## config.mk

```make
export PLATFORM = asap7
export DESIGN_NAME = ssm_modexp_ctrl
export DESIGN_NICKNAME = d
export VERILOG_FILES = /design/src/rtl/ssm_modexp_ctrl.sv
export SDC_FILE = /design/constraint.sdc
export NUM_CORES = 1
export LEC_CHECK = 0
export ABC_AREA = 0
export ABC_CLOCK_PERIOD_IN_PS = 250
export BUFFER_PORTS_ARGS = -buffer_cell BUFx2_ASAP7_75t_R
export CAP_MARGIN = 20
export CORE_UTILIZATION = 50
export CORNER = TC
export CTS_CLUSTER_SIZE = 12
export DETAILED_ROUTE_END_ITERATION = 10
export PLACE_DENSITY = 0.77
export SKIP_CTS_REPAIR_TIMING = 1
export SYNTH_ARGS = -nofsm -noshare
export SYNTH_HDL_FRONTEND = slang
export SYNTH_SLANG_ARGS = --single-unit
```

## constraint.sdc

```tcl
# times in ps, capacitances in fF
create_clock -name clk -period 250 [get_ports clk]
set_input_delay 50 -clock clk [delete_from_list [all_inputs] [get_ports clk]]
set_output_delay 50 -clock clk [all_outputs]
set_load 10 [all_outputs]
```

## src/rtl/ssm_modexp_ctrl.sv

```systemverilog
// ---------------------------------------------------------------------------
// ssm_modexp_ctrl
//   Sequencer that computes R = base^exponent mod modulus. It scans the
//   exponent MSB first with left-to-right square-and-multiply. Each step is one
//   modular multiplication on an external shift-and-subtract core, issued over
//   the core's start/ready handshake.
//
// Ports
//   clk       in   single clock, all state on the rising edge
//   rst       in   synchronous active-high reset
//   start     in   host request, sampled only while ready=1
//   base      in   WIDTH      base (expected < modulus)
//   exponent  in   EXP_WIDTH  exponent
//   modulus   in   WIDTH      modulus (expected != 0)
//   ready     out  high only while idle
//   done      out  one-cycle pulse when result is updated
//   result    out  WIDTH      final R, held until the next accepted start
//   mm_start  out  one-cycle start pulse to the multiplier core
//   mm_a      out  WIDTH      core operand A
//   mm_b      out  WIDTH      core operand B
//   mm_n      out  WIDTH      core modulus
//   mm_ready  in   core idle / product valid
//   mm_p      in   WIDTH      core product A*B mod N
// ---------------------------------------------------------------------------
module ssm_modexp_ctrl #(
  parameter int WIDTH     = 8,
  parameter int EXP_WIDTH = 8
) (
  input  logic                 clk,
  input  logic                 rst,
  input  logic                 start,
  input  logic [WIDTH-1:0]     base,
  input  logic [EXP_WIDTH-1:0] exponent,
  input  logic [WIDTH-1:0]     modulus,
  output logic                 ready,
  output logic                 done,
  output logic [WIDTH-1:0]     result,
  output logic                 mm_start,
  output logic [WIDTH-1:0]     mm_a,
  output logic [WIDTH-1:0]     mm_b,
  output logic [WIDTH-1:0]     mm_n,
  input  logic                 mm_ready,
  input  logic [WIDTH-1:0]     mm_p
);

  localparam int CW = (EXP_WIDTH > 1) ? $clog2(EXP_WIDTH) : 1;

  typedef enum logic [2:0] {
    S_IDLE,
    S_LOAD,
    S_SQ_ISS,
    S_SQ_WAIT,
    S_MU_ISS,
    S_MU_WAIT,
    S_NEXT,
    S_FIN
  } state_t;

  state_t               r_state;
  logic [WIDTH-1:0]     r_base;
  logic [EXP_WIDTH-1:0] r_exp;
  logic [WIDTH-1:0]     r_mod;
  logic [WIDTH-1:0]     r_acc;      // running value R
  logic [CW-1:0]        r_cnt;      // exponent bit currently being processed
  logic                 r_first;    // first cycle of a WAIT state
  logic                 r_ready;
  logic                 r_done;
  logic [WIDTH-1:0]     r_result;
  logic                 r_mm_start;
  logic [WIDTH-1:0]     r_mm_a;
  logic [WIDTH-1:0]     r_mm_b;
  logic [WIDTH-1:0]     r_mm_n;

  always_ff @(posedge clk) begin
    if (rst) begin
      r_state    <= S_IDLE;
      r_base     <= '0;
      r_exp      <= '0;
      r_mod      <= '0;
      r_acc      <= '0;
      r_cnt      <= '0;
      r_first    <= 1'b0;
      r_ready    <= 1'b1;
      r_done     <= 1'b0;
      r_result   <= '0;
      r_mm_start <= 1'b0;
      r_mm_a     <= '0;
      r_mm_b     <= '0;
      r_mm_n     <= '0;
    end else begin
      // Pulses default low; only ISS and FIN raise them for one cycle.
      r_mm_start <= 1'b0;
      r_done     <= 1'b0;
      case (r_state)
        S_IDLE: begin
          if (start) begin
            r_base  <= base;
            r_exp   <= exponent;
            r_mod   <= modulus;
            // x mod 1 is always 0, so seed R accordingly.
            r_acc   <= (modulus == WIDTH'(1)) ? '0 : WIDTH'(1);
            r_cnt   <= CW'(EXP_WIDTH - 1);
            r_ready <= 1'b0;
            r_state <= S_LOAD;
          end
        end
        S_LOAD: begin
          r_mm_n  <= r_mod;
          r_state <= S_SQ_ISS;
        end
        S_SQ_ISS: begin
          // The core may still be finishing an operation started before a reset.
          if (mm_ready) begin
            r_mm_a     <= r_acc;
            r_mm_b     <= r_acc;
            r_mm_start <= 1'b1;
            r_first    <= 1'b1;
            r_state    <= S_SQ_WAIT;
          end
        end
        S_SQ_WAIT: begin
          // mm_ready is stale while the core is still sampling the start pulse.
          if (r_first) begin
            r_first <= 1'b0;
          end else if (mm_ready) begin
            r_acc   <= mm_p;
            r_state <= r_exp[r_cnt] ? S_MU_ISS : S_NEXT;
          end
        end
        S_MU_ISS: begin
          if (mm_ready) begin
            r_mm_a     <= r_acc;
            r_mm_b     <= r_base;
            r_mm_start <= 1'b1;
            r_first    <= 1'b1;
            r_state    <= S_MU_WAIT;
          end
        end
        S_MU_WAIT: begin
          if (r_first) begin
            r_first <= 1'b0;
          end else if (mm_ready) begin
            r_acc   <= mm_p;
            r_state <= S_NEXT;
          end
        end
        S_NEXT: begin
          if (r_cnt == '0) begin
            r_state <= S_FIN;
          end else begin
            r_cnt   <= r_cnt - CW'(1);
            r_state <= S_SQ_ISS;
          end
        end
        S_FIN: begin
          r_result <= r_acc;
          r_done   <= 1'b1;
          r_ready  <= 1'b1;
          r_state  <= S_IDLE;
        end
        default: begin
          r_state <= S_IDLE;
          r_ready <= 1'b1;
        end
      endcase
    end
  end

  assign ready    = r_ready;
  assign done     = r_done;
  assign result   = r_result;
  assign mm_start = r_mm_start;
  assign mm_a     = r_mm_a;
  assign mm_b     = r_mm_b;
  assign mm_n     = r_mm_n;

endmodule

```

# After elaboration in Yosys (flattened, before gate mapping)

Cells that the tools add are included.

Bits in registers: 74
Bits in latches: 0
Bits in writable memories: 0
Memory bits (read-only): 0
Memories: 0

$add $sub $neg: 1
Multiply operators: 0
Div/mod/pow operators: 0
Order comparisons: 1
Equal/unequal tests: 19
Shift operators: 0
Mux-type cells: 29
Bitwise gates (word level): 1
Reduce and logical (&&, ||, !) cells: 18

Operator list:

| kind                  | number |
|---|---|
| $mux W8               | 5 |
| $pmux W8 S2           | 2 |
| $mux W3               | 10 |
| $pmux W3 S8           | 1 |
| $ne A2 B2 Y1 const B  | 9 |
| $eq A3 B3 Y1 const B  | 4 |
| $reduce_bool A2 Y1    | 5 |
| $eq A8 B1 Y1 const B  | 1 |
| $reduce_and A2 Y1     | 4 |
| $reduce_and A7 Y1     | 1 |
| $eq A3 B2 Y1 const B  | 2 |
| $logic_not A3 Y1      | 2 |
| $mux W1               | 6 |
| $pmux W3 S2           | 1 |
| $reduce_and A3 Y1     | 2 |
| $reduce_or A2 Y1      | 3 |
| $lt A3 B4 Y1 const B  | 1 |
| $ne A2 B1 Y1 const B  | 2 |
| $pmux W1 S2           | 2 |
| $reduce_and A4 Y1     | 1 |
| $bmux W1 S3           | 1 |
| $eq A3 B1 Y1 const B  | 1 |
| $sub A3 B1 Y3 const B | 1 |
| $mux W2               | 1 |
| $not A1 Y1            | 1 |

# Logic depth before layout (Yosys ltp)

Gate-level depths: netlist (run 1).

Depth after elaboration: 6
Depth in mapped cells: 7

# Worst setup path after synthesis (run 1)

No wires, ideal clock.

Kind: register to register
Start point: register r_state[1]
End point: register r_acc[0]
Setup time: 17.7 ps
Data arrival time: 226.0 ps
Data required time: 232.3 ps
Path slack: 6.3 ps
Cell stages (with the launch flop): 7
Buffers on the path: 1
Period minus slack after synthesis: 243.7 ps
Path through: DFFHQNx1 BUFx6f XOR2x1 AND4x1 AO21x2 OA211x2 OA21x2

Longest elaborated chain between the ends: 4
Elaborated cells between the ends (all ways): 10

Ends and longest elaborated chain:

| what                                           | RTL line | source |
|---|---|---|
| from (decl)                                    | 59       | `state_t r_state;` |
| from (signal assigned)                         | 127      | `r_state <= r_exp[r_cnt] ? S_MU_ISS : S_NEXT;` |
| $eq A3 B3 Y1 or $eq A3 B2 Y1 (tied branches)   | 94       | `case (r_state)` |
| $reduce_or A2 Y1 (no line)                     | -        |  |
| $ne A2 B2 Y1 (no line) (tied with other cells) | -        |  |
| $reduce_and A4 Y1 (no line)                    | -        |  |
| to (signal assigned)                           | 101      | `r_acc <= (modulus == WIDTH'(1)) ? '0 : WIDTH'(1);` |
| to (signal assigned)                           | 126      | `r_acc <= mm_p;` |
| to (signal assigned)                           | 143      | `r_acc <= mm_p;` |
| to (decl)                                      | 63       | `logic [WIDTH-1:0] r_acc;` |

Several ways; a longest one is shown, not always the timed one.
A chain may end at the register's enable or synchronous reset.

# Final worst setup path (run 1)

Start point: register r_state[1]
End point: register r_state[2]

Longest elaborated chain between the ends: 3
Elaborated cells between the ends (all ways): 17

Ends and longest elaborated chain:

| what                                 | RTL line |
|---|---|
| $eq A3 B2 Y1 (tied with other cells) | 94 |
| $ne A2 B2 Y1 (no line)               | - |
| $reduce_and A7 Y1 (no line)          | - |

Several ways; a longest one is shown, not always the timed one.

==> flow_summary.json, run 1 <==
{
  "status": "completed",
  "ios": 71,
  "yosysSeqAreaShare_pct": 46.1,
  "mostFrequentLayoutCell": "BUFx2",
  "end_kind": "flop",
  "port_buffers": 70,
  "grt_max_degree": 30,
  "setup_viol": 0,
  "pre_cts_ws_ps": -7.11,
  "switching_share_pct": 34.4,
  "htree_levels": 3,
  "syn2layout_area_growth_pct": 19.2,
  "cp.required_ps": 303,
  "ant_nets": 0,
  "drt-pass1-iter-count": 4,
  "path_buf_inv": 1,
  "synth_warnings": 1,
  "fin_total_pwr_uw": 993,
  "drtIter0Drc": 102,
  "drive_gt1_share_pct": 45.4,
  "grt_usage_pct": 7.67,
  "p_int_uw": 651,
  "grt_pass1_vias": 3119,
  "synth-seq-cells": 74,
  "hp-class": "in -> reg",
  "rsz0062_at_grt": "true",
  "initial_utilization_pct": 51.5,
  "skew_ps": 6.89,
  "wl_um": 834,
  "fill_cells": 503,
  "cts_buffers": 9,
  "p_seq_share_pct": 46.6,
  "fmax_mhz": 4080,
  "grt_pass1_wl_um": 1360,
  "pwr-share-clk_pct": 21.8,
  "synth_area_um2": 46.8,
  "cp_max_fo": 6,
  "clk_path_buf_depth": 2,
  "tightest_slew_ps": 84.1,
  "num_vias": 3224,
  "peakVddDrop_mv": 5.00,
  "cts.sinks": 74,
  "fin_setup_tns_ps": 0,
  "slew_viol_final": 0,
  "core_area_um2": 90.8,
  "arrival_ps": 298,
  "num_rows": 35,
  "die_h_um": 11.7,
  "syn_inst": 348,
  "gp_congestion": 0.554,
  "grtUsagem3_pct": 14.5,
  "hold_violations": 0,
  "wl_per_cell_um": 1.66,
  "fp.dieW_um": 11.7,
  "ff_latch_area_um2": 21.6,
  "dieArea_um2": 136,
  "drv_cap": 0,
  "finalCriticalPeriod_ps": 245,
  "post_dp_cell_area_um2": 53.8,
  "dp_hpwl_um": 625,
  "viasPerCell": 6.42,
  "fin_crit_sh_pct": 98.0,
  "cp_common_cell": "OA21x2",
  "power_density_mw_per_mm2": 17800,
  "multi_input_area_um2": 20.7,
  "power_switching_uw": 342,
  "critical-path-max-stage-delay_ps": 72,
  "power_frac_comb_pct": 31.6,
  "insertion_delay_ps": 65,
  "gr-usage-m4_pct": 2.42,
  "timing.slew.headroom_pct": 73.7,
  "synth_nets": 384,
  "path_cells": "BUFx3 > OR2x2 > NOR2x1 > AND4x1 > OA21x2 > OA21x2",
  "ys_types": 29,
  "holdWs_ps": 10.3,
  "cts_tree": "done",
  "crit_type": "reg -> reg",
  "drc_errors": 0,
  "root_buffer": "BUFx2",
  "syn_avg_cell_area_um2": 0.134,
  "grt-busiest-layer": "M2",
  "p_leak_uw": 0.0504,
  "n_antenna_cell": 0,
  "cpMaxStageDelayCell": "DFFHQNx1",
  "grt_overflow_total": 0,
  "start_kind": "flop",
  "final_cell_mix": "BUFx2 (81), DFFHQNx1 (73), INVx1 (55), OA211x2 (53), NAND2x1 (43)",
  "fin_nets": 463,
  "clk_pin_slew_worst_paths_ps": 38,
  "design_area_um2": 55.7,
  "fin_ws_ps": 5.06,
  "grt.m2_usage_pct": 16.9,
  "path_delay_family": "simple AND/OR/NAND/NOR gates"
}
[final cells by class]
type / instances / share of cell area [%]
inverters: 56 / 4.45
clock buffers: 14 / 2.46
well taps: 70 / 3.66
flip-flops and latches: 74 / 38.7
repair buffers: 92 / 13.2
multi-input cells: 194 / 37.1
clock inverters: 2 / 0.340
[flip-flops by register name, summed over array words and instances (netlist names)]
signal    cells
mm_n          8
r_mod         8
mm_start      1
r_cnt         3
r_state       3
r_acc         8
ready         1
r_first       1
mm_b          8
mm_a          8
done          1
result        8
r_exp         8
r_base        8
[per-layer routing]
layer,wire (um),vias to the layer above
M5,51,0
M1,-,1329
M6,0,0
M2,339,1684
M7,0,-
M4,59,59
M3,383,152
[cell families (layout without fill, tap and decap cells)]
kind of cell	after synthesis	in the layout	synth area share (%)
AO/OA/AOI/OAI	100	100	26.0
buffers and inverters	80	164	9.57
flip-flops	74	74	46.1
XOR/XNOR	1	1	0.374
AND/OR/NAND/NOR	93	93	17.9
[stage by stage]
stage                     util [%]  instances
final                         61.4        502
after global routing          61.4        502
after CTS                     61.0        498
after detailed placement      59.3        482
after global placement        59.3        482
after floorplan                  -        348
[power groups by stage]
stage          Combinational, uW  Clock (uW)  Sequential (uW)
2_1_floorplan                269           0              467
3_3_place_gp                 310           0              479
3_5_place_dp                 312           0              479
4_1_cts                      313         218              463
5_1_grt                      327         228              466
6_report                     313         217              463
[worst register-to-register path: cells and delay by family (launching register included)]
kind | cells | stage delay (ps)
flip-flops | 1 | 72
buffers and inverters | 1 | 33
AND/OR/NAND/NOR | 3 | 83
AO/OA/AOI/OAI | 2 | 47
[cells in the mapped netlist (all sizes together)]
master  instances  area share (%)
AND2            5            0.94
AND3            6             1.4
AND4            4            0.87
AO21            8             1.5
AO221           1            0.31
AOI21           8             2.0
AOI211          9             3.4
AOI22           1            0.31
BUF            24             4.3
DFFHQN         74              46
INV            56             5.3
NAND2          43             8.0
NOR2            3            0.56
OA21            8             1.7
OA211          53              13
OAI21           4             1.0
OAI22           8             2.5
OR2            17             3.2
OR3            12             2.2
OR4             2            0.44
OR5             1            0.25
XOR2            1            0.37
[final timing paths]
path	from	to	slack (ps)	cells after the start
max	r_state[1]	r_state[2]	5	6
min	exponent[5]	r_exp[5]	10	2
max reg2reg	r_state[1]	r_state[2]	5	6
min reg2reg	result[6]	result[6]	51	1
No activity file was read; power rests on OpenSTA's default activity.
==> run 2: changes to the inputs <==
--- a/config.mk
+++ b/config.mk
@@ -7,5 +7,5 @@
 export LEC_CHECK = 0
 export ABC_AREA = 0
-export ABC_CLOCK_PERIOD_IN_PS = 250
+export ABC_CLOCK_PERIOD_IN_PS = 210
 export BUFFER_PORTS_ARGS = -buffer_cell BUFx2_ASAP7_75t_R
 export CAP_MARGIN = 20
@@ -15,4 +15,5 @@
 export DETAILED_ROUTE_END_ITERATION = 10
 export PLACE_DENSITY = 0.77
+export REMOVE_ABC_BUFFERS = 1
 export SKIP_CTS_REPAIR_TIMING = 1
 export SYNTH_ARGS = -nofsm -noshare
==> constraint.sdc (replaced) <==
# times in ps, capacitances in fF
create_clock -name clk -period 210 [get_ports clk]
set_input_delay 42 -clock clk [delete_from_list [all_inputs] [get_ports clk]]
set_output_delay 42 -clock clk [all_outputs]
set_load 5 [all_outputs]
==> flow_summary.json, run 2 (synthesis results as in run 1) <==
{
  "viasPerCell": 6.22,
  "n_antenna_cell": 0,
  "drive_gt1_share_pct": 54.7,
  "grt_overflow_total": 0,
  "power_density_mw_per_mm2": 21000,
  "start_kind": "flop",
  "fp.dieW_um": 11.7,
  "cp_max_fo": 6,
  "skew_ps": 6.13,
  "final_cell_mix": "BUFx3 (82), DFFHQNx1 (73), BUFx2 (69), INVx1 (54), OA211x2 (53)",
  "placed_cells": 499,
  "drt-pass1-iter-count": 3,
  "fin_ws_ps": -30.1,
  "cts.sinks": 74,
  "drv_cap": 0,
  "arrival_ps": 292,
  "hold_violations": 0,
  "finalCriticalPeriod_ps": 240,
  "cts_buffers": 9,
  "cpMaxStageDelayCell": "DFFHQNx1",
  "cp.required_ps": 262,
  "num_rows": 35,
  "clk_pin_slew_worst_paths_ps": 39,
  "grt_max_degree": 29,
  "grt_pass1_wl_um": 1440,
  "port_buffers": 70,
  "crit_type": "reg -> reg",
  "status": "complete, but fails checks",
  "fmax_mhz": 4170,
  "path_cells": "BUFx3 > OR2x2 > OR3x1 > AO21x1 > OA211x2 > NOR2x1",
  "fin_crit_sh_pct": 114,
  "root_buffer": "BUFx2",
  "syn2layout_area_growth_pct": 36.3,
  "clk_path_buf_depth": 2,
  "timing.slew.headroom_pct": 82.1,
  "ios": 71,
  "fin_nets": 528,
  "hp-class": "in -> reg",
  "violations": "setup timing",
  "peakVddDrop_mv": 6.49,
  "num_vias": 3526,
  "htree_levels": 3,
  "mostFrequentLayoutCell": "BUFx3",
  "slew_viol_final": 0,
  "drc_errors": 0,
  "insertion_delay_ps": 66,
  "fin_total_pwr_uw": 1340,
  "initial_utilization_pct": 51.5,
  "rsz0062_at_grt": "true",
  "grt_pass1_vias": 3207,
  "layoutNonFillerInstCount": 567,
  "dp_hpwl_um": 655,
  "die_h_um": 11.7,
  "wl_um": 967,
  "gp_congestion": 0.538,
  "drtIter0Drc": 55,
  "grt_usage_pct": 8.14,
  "critical-path-max-stage-delay_ps": 66,
  "setup_viol": 73,
  "ant_nets": 0,
  "end_kind": "flop",
  "utilization_pct": 70.2,
  "wl_per_cell_um": 1.71,
  "p_leak_uw": 0.0647,
  "core_area_um2": 90.8,
  "cts_tree": "done",
  "tightest_slew_ps": 57.4,
  "pre_cts_ws_ps": -42.0,
  "dieArea_um2": 136
}
[run 2: cell count changes in the layout (fill, tap and decap cells not counted), moves of 2 or more]
cell,previous run,this run
AND3x1,4,2
BUFx4f,2,0
BUFx2,81,69
BUFx3,15,82
BUFx24,0,2
NAND2x2,0,7
BUFx6f,6,13
NAND2x1,43,36
BUFx12f,0,2
[run 2: metrics by stage]
stage          area, um^2  hold WS, ps  setup TNS [ps]
2_1_floorplan        44.8         36.7           -6545
3_3_place_gp         55.4         51.9           -1214
3_5_place_dp         55.4         52.4           -1356
4_1_cts              57.8       -0.105           -1758
5_1_grt              63.7         1.31           -2119
6_report             63.7         4.66           -1636
[run 2: area by class of cell]
| type | count | area [um^2] |
|---|---|---|
| multi-input combinational | 194 | 21.3 |
| clock buffer | 14 | 2.14 |
| inverter | 56 | 2.49 |
| timing repair buffer | 157 | 14.0 |
| sequential | 74 | 21.6 |
| fill | 463 | 27.1 |
| clock inverter | 2 | 0.190 |
| tap | 70 | 2.04 |
[run 2: critical path: cells and delay by family (launching register included)]
family                 cells  cell delay, ps
and+or+nand+nor            3              71
buffers and inverters      1              30
DFF                        1              66
AOI/OAI and AO/OA          2              59
[run 2: path summary, 6_finish.rpt]
path,startpoint,endpoint,slack (ps),cells past startpoint
setup / recovery,r_state[1],r_cnt[0],-30,6
hold / removal,mm_p[6],r_acc[6],5,4
setup reg to reg,r_state[1],r_cnt[0],-30,6
hold reg to reg,result[5],result[5],52,1
[run 2: where the power goes]
part	internal, uW	switching, uW
registers	506	37.8
clock network	202	157
logic	229	209
total	937	404
[run 2: layer usage]
| layer | global-route usage (%) | routed length, um | share of wire [%] | up-vias |
|---|---|---|---|---|
| M6 | 0 | 0 | 0 | 0 |
| M2 | 17.7 | 351 | 36 | 1855 |
| M7 | 0 | 0 | 0 | - |
| M3 | 16.1 | 499 | 52 | 174 |
| M5 | 3.28 | 34 | 3.5 | 0 |
| M4 | 2.72 | 82 | 8.5 | 38 |
| M1 | - | - | - | 1459 |
==> run 3: changes to the inputs <==
- PLACE_DENSITY: 0.77 -> 0.79
==> flow_summary.json, run 3 (synthesis results as in run 1) <==
{
  "p_leak_uw": 0.0662,
  "finalCriticalPeriod_ps": 244,
  "core_area_um2": 90.8,
  "fmax_mhz": 4100,
  "n_antenna_cell": 0,
  "fp.dieW_um": 11.7,
  "hold_violations": 0,
  "dieArea_um2": 136,
  "clk_path_buf_depth": 2,
  "slew_viol_final": 0,
  "end_kind": "flop",
  "clk_pin_slew_worst_paths_ps": 41,
  "cp_max_fo": 14,
  "grt_overflow_total": 0,
  "num_vias": 3570,
  "timing.slew.headroom_pct": 77.4,
  "grt_usage_pct": 8.08,
  "fin_crit_sh_pct": 116,
  "hold_start": "mm_p[1]",
  "layoutNonFillerInstCount": 571,
  "start_kind": "flop",
  "setup_viol": 73,
  "drive_gt1_share_pct": 56.5,
  "violations": "setup timing",
  "drc_errors": 0,
  "tightest_slew_ps": 72.4,
  "grt_max_degree": 29,
  "ff2ff_setup_slack_ps": -34,
  "utilization_pct": 71.0,
  "fin_nets": 532,
  "drtIter0Drc": 57,
  "htree_levels": 3,
  "fin_ws_ps": -33.8,
  "reg2regPathDepth": 6,
  "status": "complete, but fails checks",
  "hold_path_depth": 4,
  "grt_pass1_wl_um": 1430,
  "grt_pass1_vias": 3238,
  "ant_nets": 0,
  "fin_setup_tns_ps": -1804,
  "final_cell_mix": "BUFx3 (81), DFFHQNx1 (73), BUFx2 (72), OA211x2 (53), INVx1 (51)",
  "power_density_mw_per_mm2": 20500,
  "rsz0062_at_grt": "true",
  "viasPerCell": 6.25,
  "port_buffers": 70,
  "mostFrequentLayoutCell": "BUFx3",
  "cts.sinks": 74,
  "gp_congestion": 0.558,
  "drt-pass1-iter-count": 4,
  "syn2layout_area_growth_pct": 37.9,
  "dp_hpwl_um": 655,
  "wl_m4_um": 89,
  "timing.rr.start": "r_state[1]",
  "root_buffer": "BUFx2",
  "fill_cells": 435,
  "wl_m3_um": 492,
  "initial_utilization_pct": 51.5,
  "wl_m2_um": 364,
  "arrival_ps": 298,
  "cp.required_ps": 264,
  "placed_cells": 498,
  "num_rows": 35,
  "hold_path_end": "r_acc[1]",
  "peakVddDrop_mv": 6.48,
  "skew_ps": 6.61,
  "insertion_delay_ps": 66,
  "crit_type": "reg -> reg",
  "cts_tree": "done",
  "r2r_end": "r_mod[3]",
  "wl_um": 976,
  "die_h_um": 11.7,
  "hp-class": "in -> reg",
  "cts_buffers": 9,
  "ios": 71,
  "wl_per_cell_um": 1.71,
  "drv_cap": 0
}
-- run 3: cell count changes in the layout (fill, tap and decap cells not counted), moves of 2 or more --
cell | previous run | this run
INVx2 | 1 | 4
BUFx2 | 69 | 72
NAND2x1 | 36 | 33
NAND2x2 | 7 | 10
INVx1 | 54 | 51
BUFx6f | 13 | 15
-- run 3: worst max-delay path by stage --
stage / from / end / slack [ps] / depth (start not counted)
3_5_place_dp: modulus[6] / r_acc[0] / -41 / 6
3_3_place_gp: modulus[6] / r_acc[0] / -40 / 6
6_report: r_state[1] / r_mod[3] / -34 / 6
2_1_floorplan: r_state[0] / r_base[0] / -172 / 3
4_1_cts: r_state[0] / mm_b[6] / -31 / 5
5_1_grt: r_state[1] / r_mod[3] / -36 / 6
-- run 3: stage by stage --
step / power (uW) / setup WS [ps] / hold WS [ps] / area [um^2]
after floorplan: 818 / -172 / 36.7 / 44.8
after global placement: 922 / -40.0 / 51.7 / 55.4
after detailed placement: 926 / -41.2 / 52.1 / 55.4
after CTS: 1250 / -30.8 / -8.56 / 57.6
after global routing: 1360 / -36.4 / -0.661 / 64.5
final: 1320 / -33.8 / 3.96 / 64.5
-- run 3: worst max-delay path, stage by stage, from the launching register on --
cell,delay (ps)
DFFHQNx1,70
BUFx3,27
AND3x4,32
NAND2x2,25
BUFx12f,31
NAND2x1,14
OA211x2,29
-- run 3: final cells by class --
class / instances / area (um^2) / share of cell area, %
clock buffers: 13 / 1.94 / 3.01
flip-flops and latches: 74 / 21.6 / 33.5
repair buffers: 161 / 14.4 / 22.3
multi-input cells: 194 / 21.7 / 33.7
clock inverters: 3 / 0.248 / 0.384
well taps: 70 / 2.04 / 3.17
inverters: 56 / 2.54 / 3.93
-- run 3: where the power goes --
| part | switching, uW | total (uW) | internal [uW] |
|---|---|---|---|
| Clock | 154 | 338 | 184 |
| Combinational | 207 | 436 | 229 |
| Sequential | 42.4 | 549 | 507 |
| Total | 404 | 1320 | 919 |
-- run 3: layer usage --
metal	track usage (%)	share of wire [%]	up-vias
M3	15.7	50	193
M7	0	0	-
M2	17.6	37	1872
M1	-	-	1467
M6	0	0	0
M4	3.31	9.1	38
M5	2.94	3.2	0
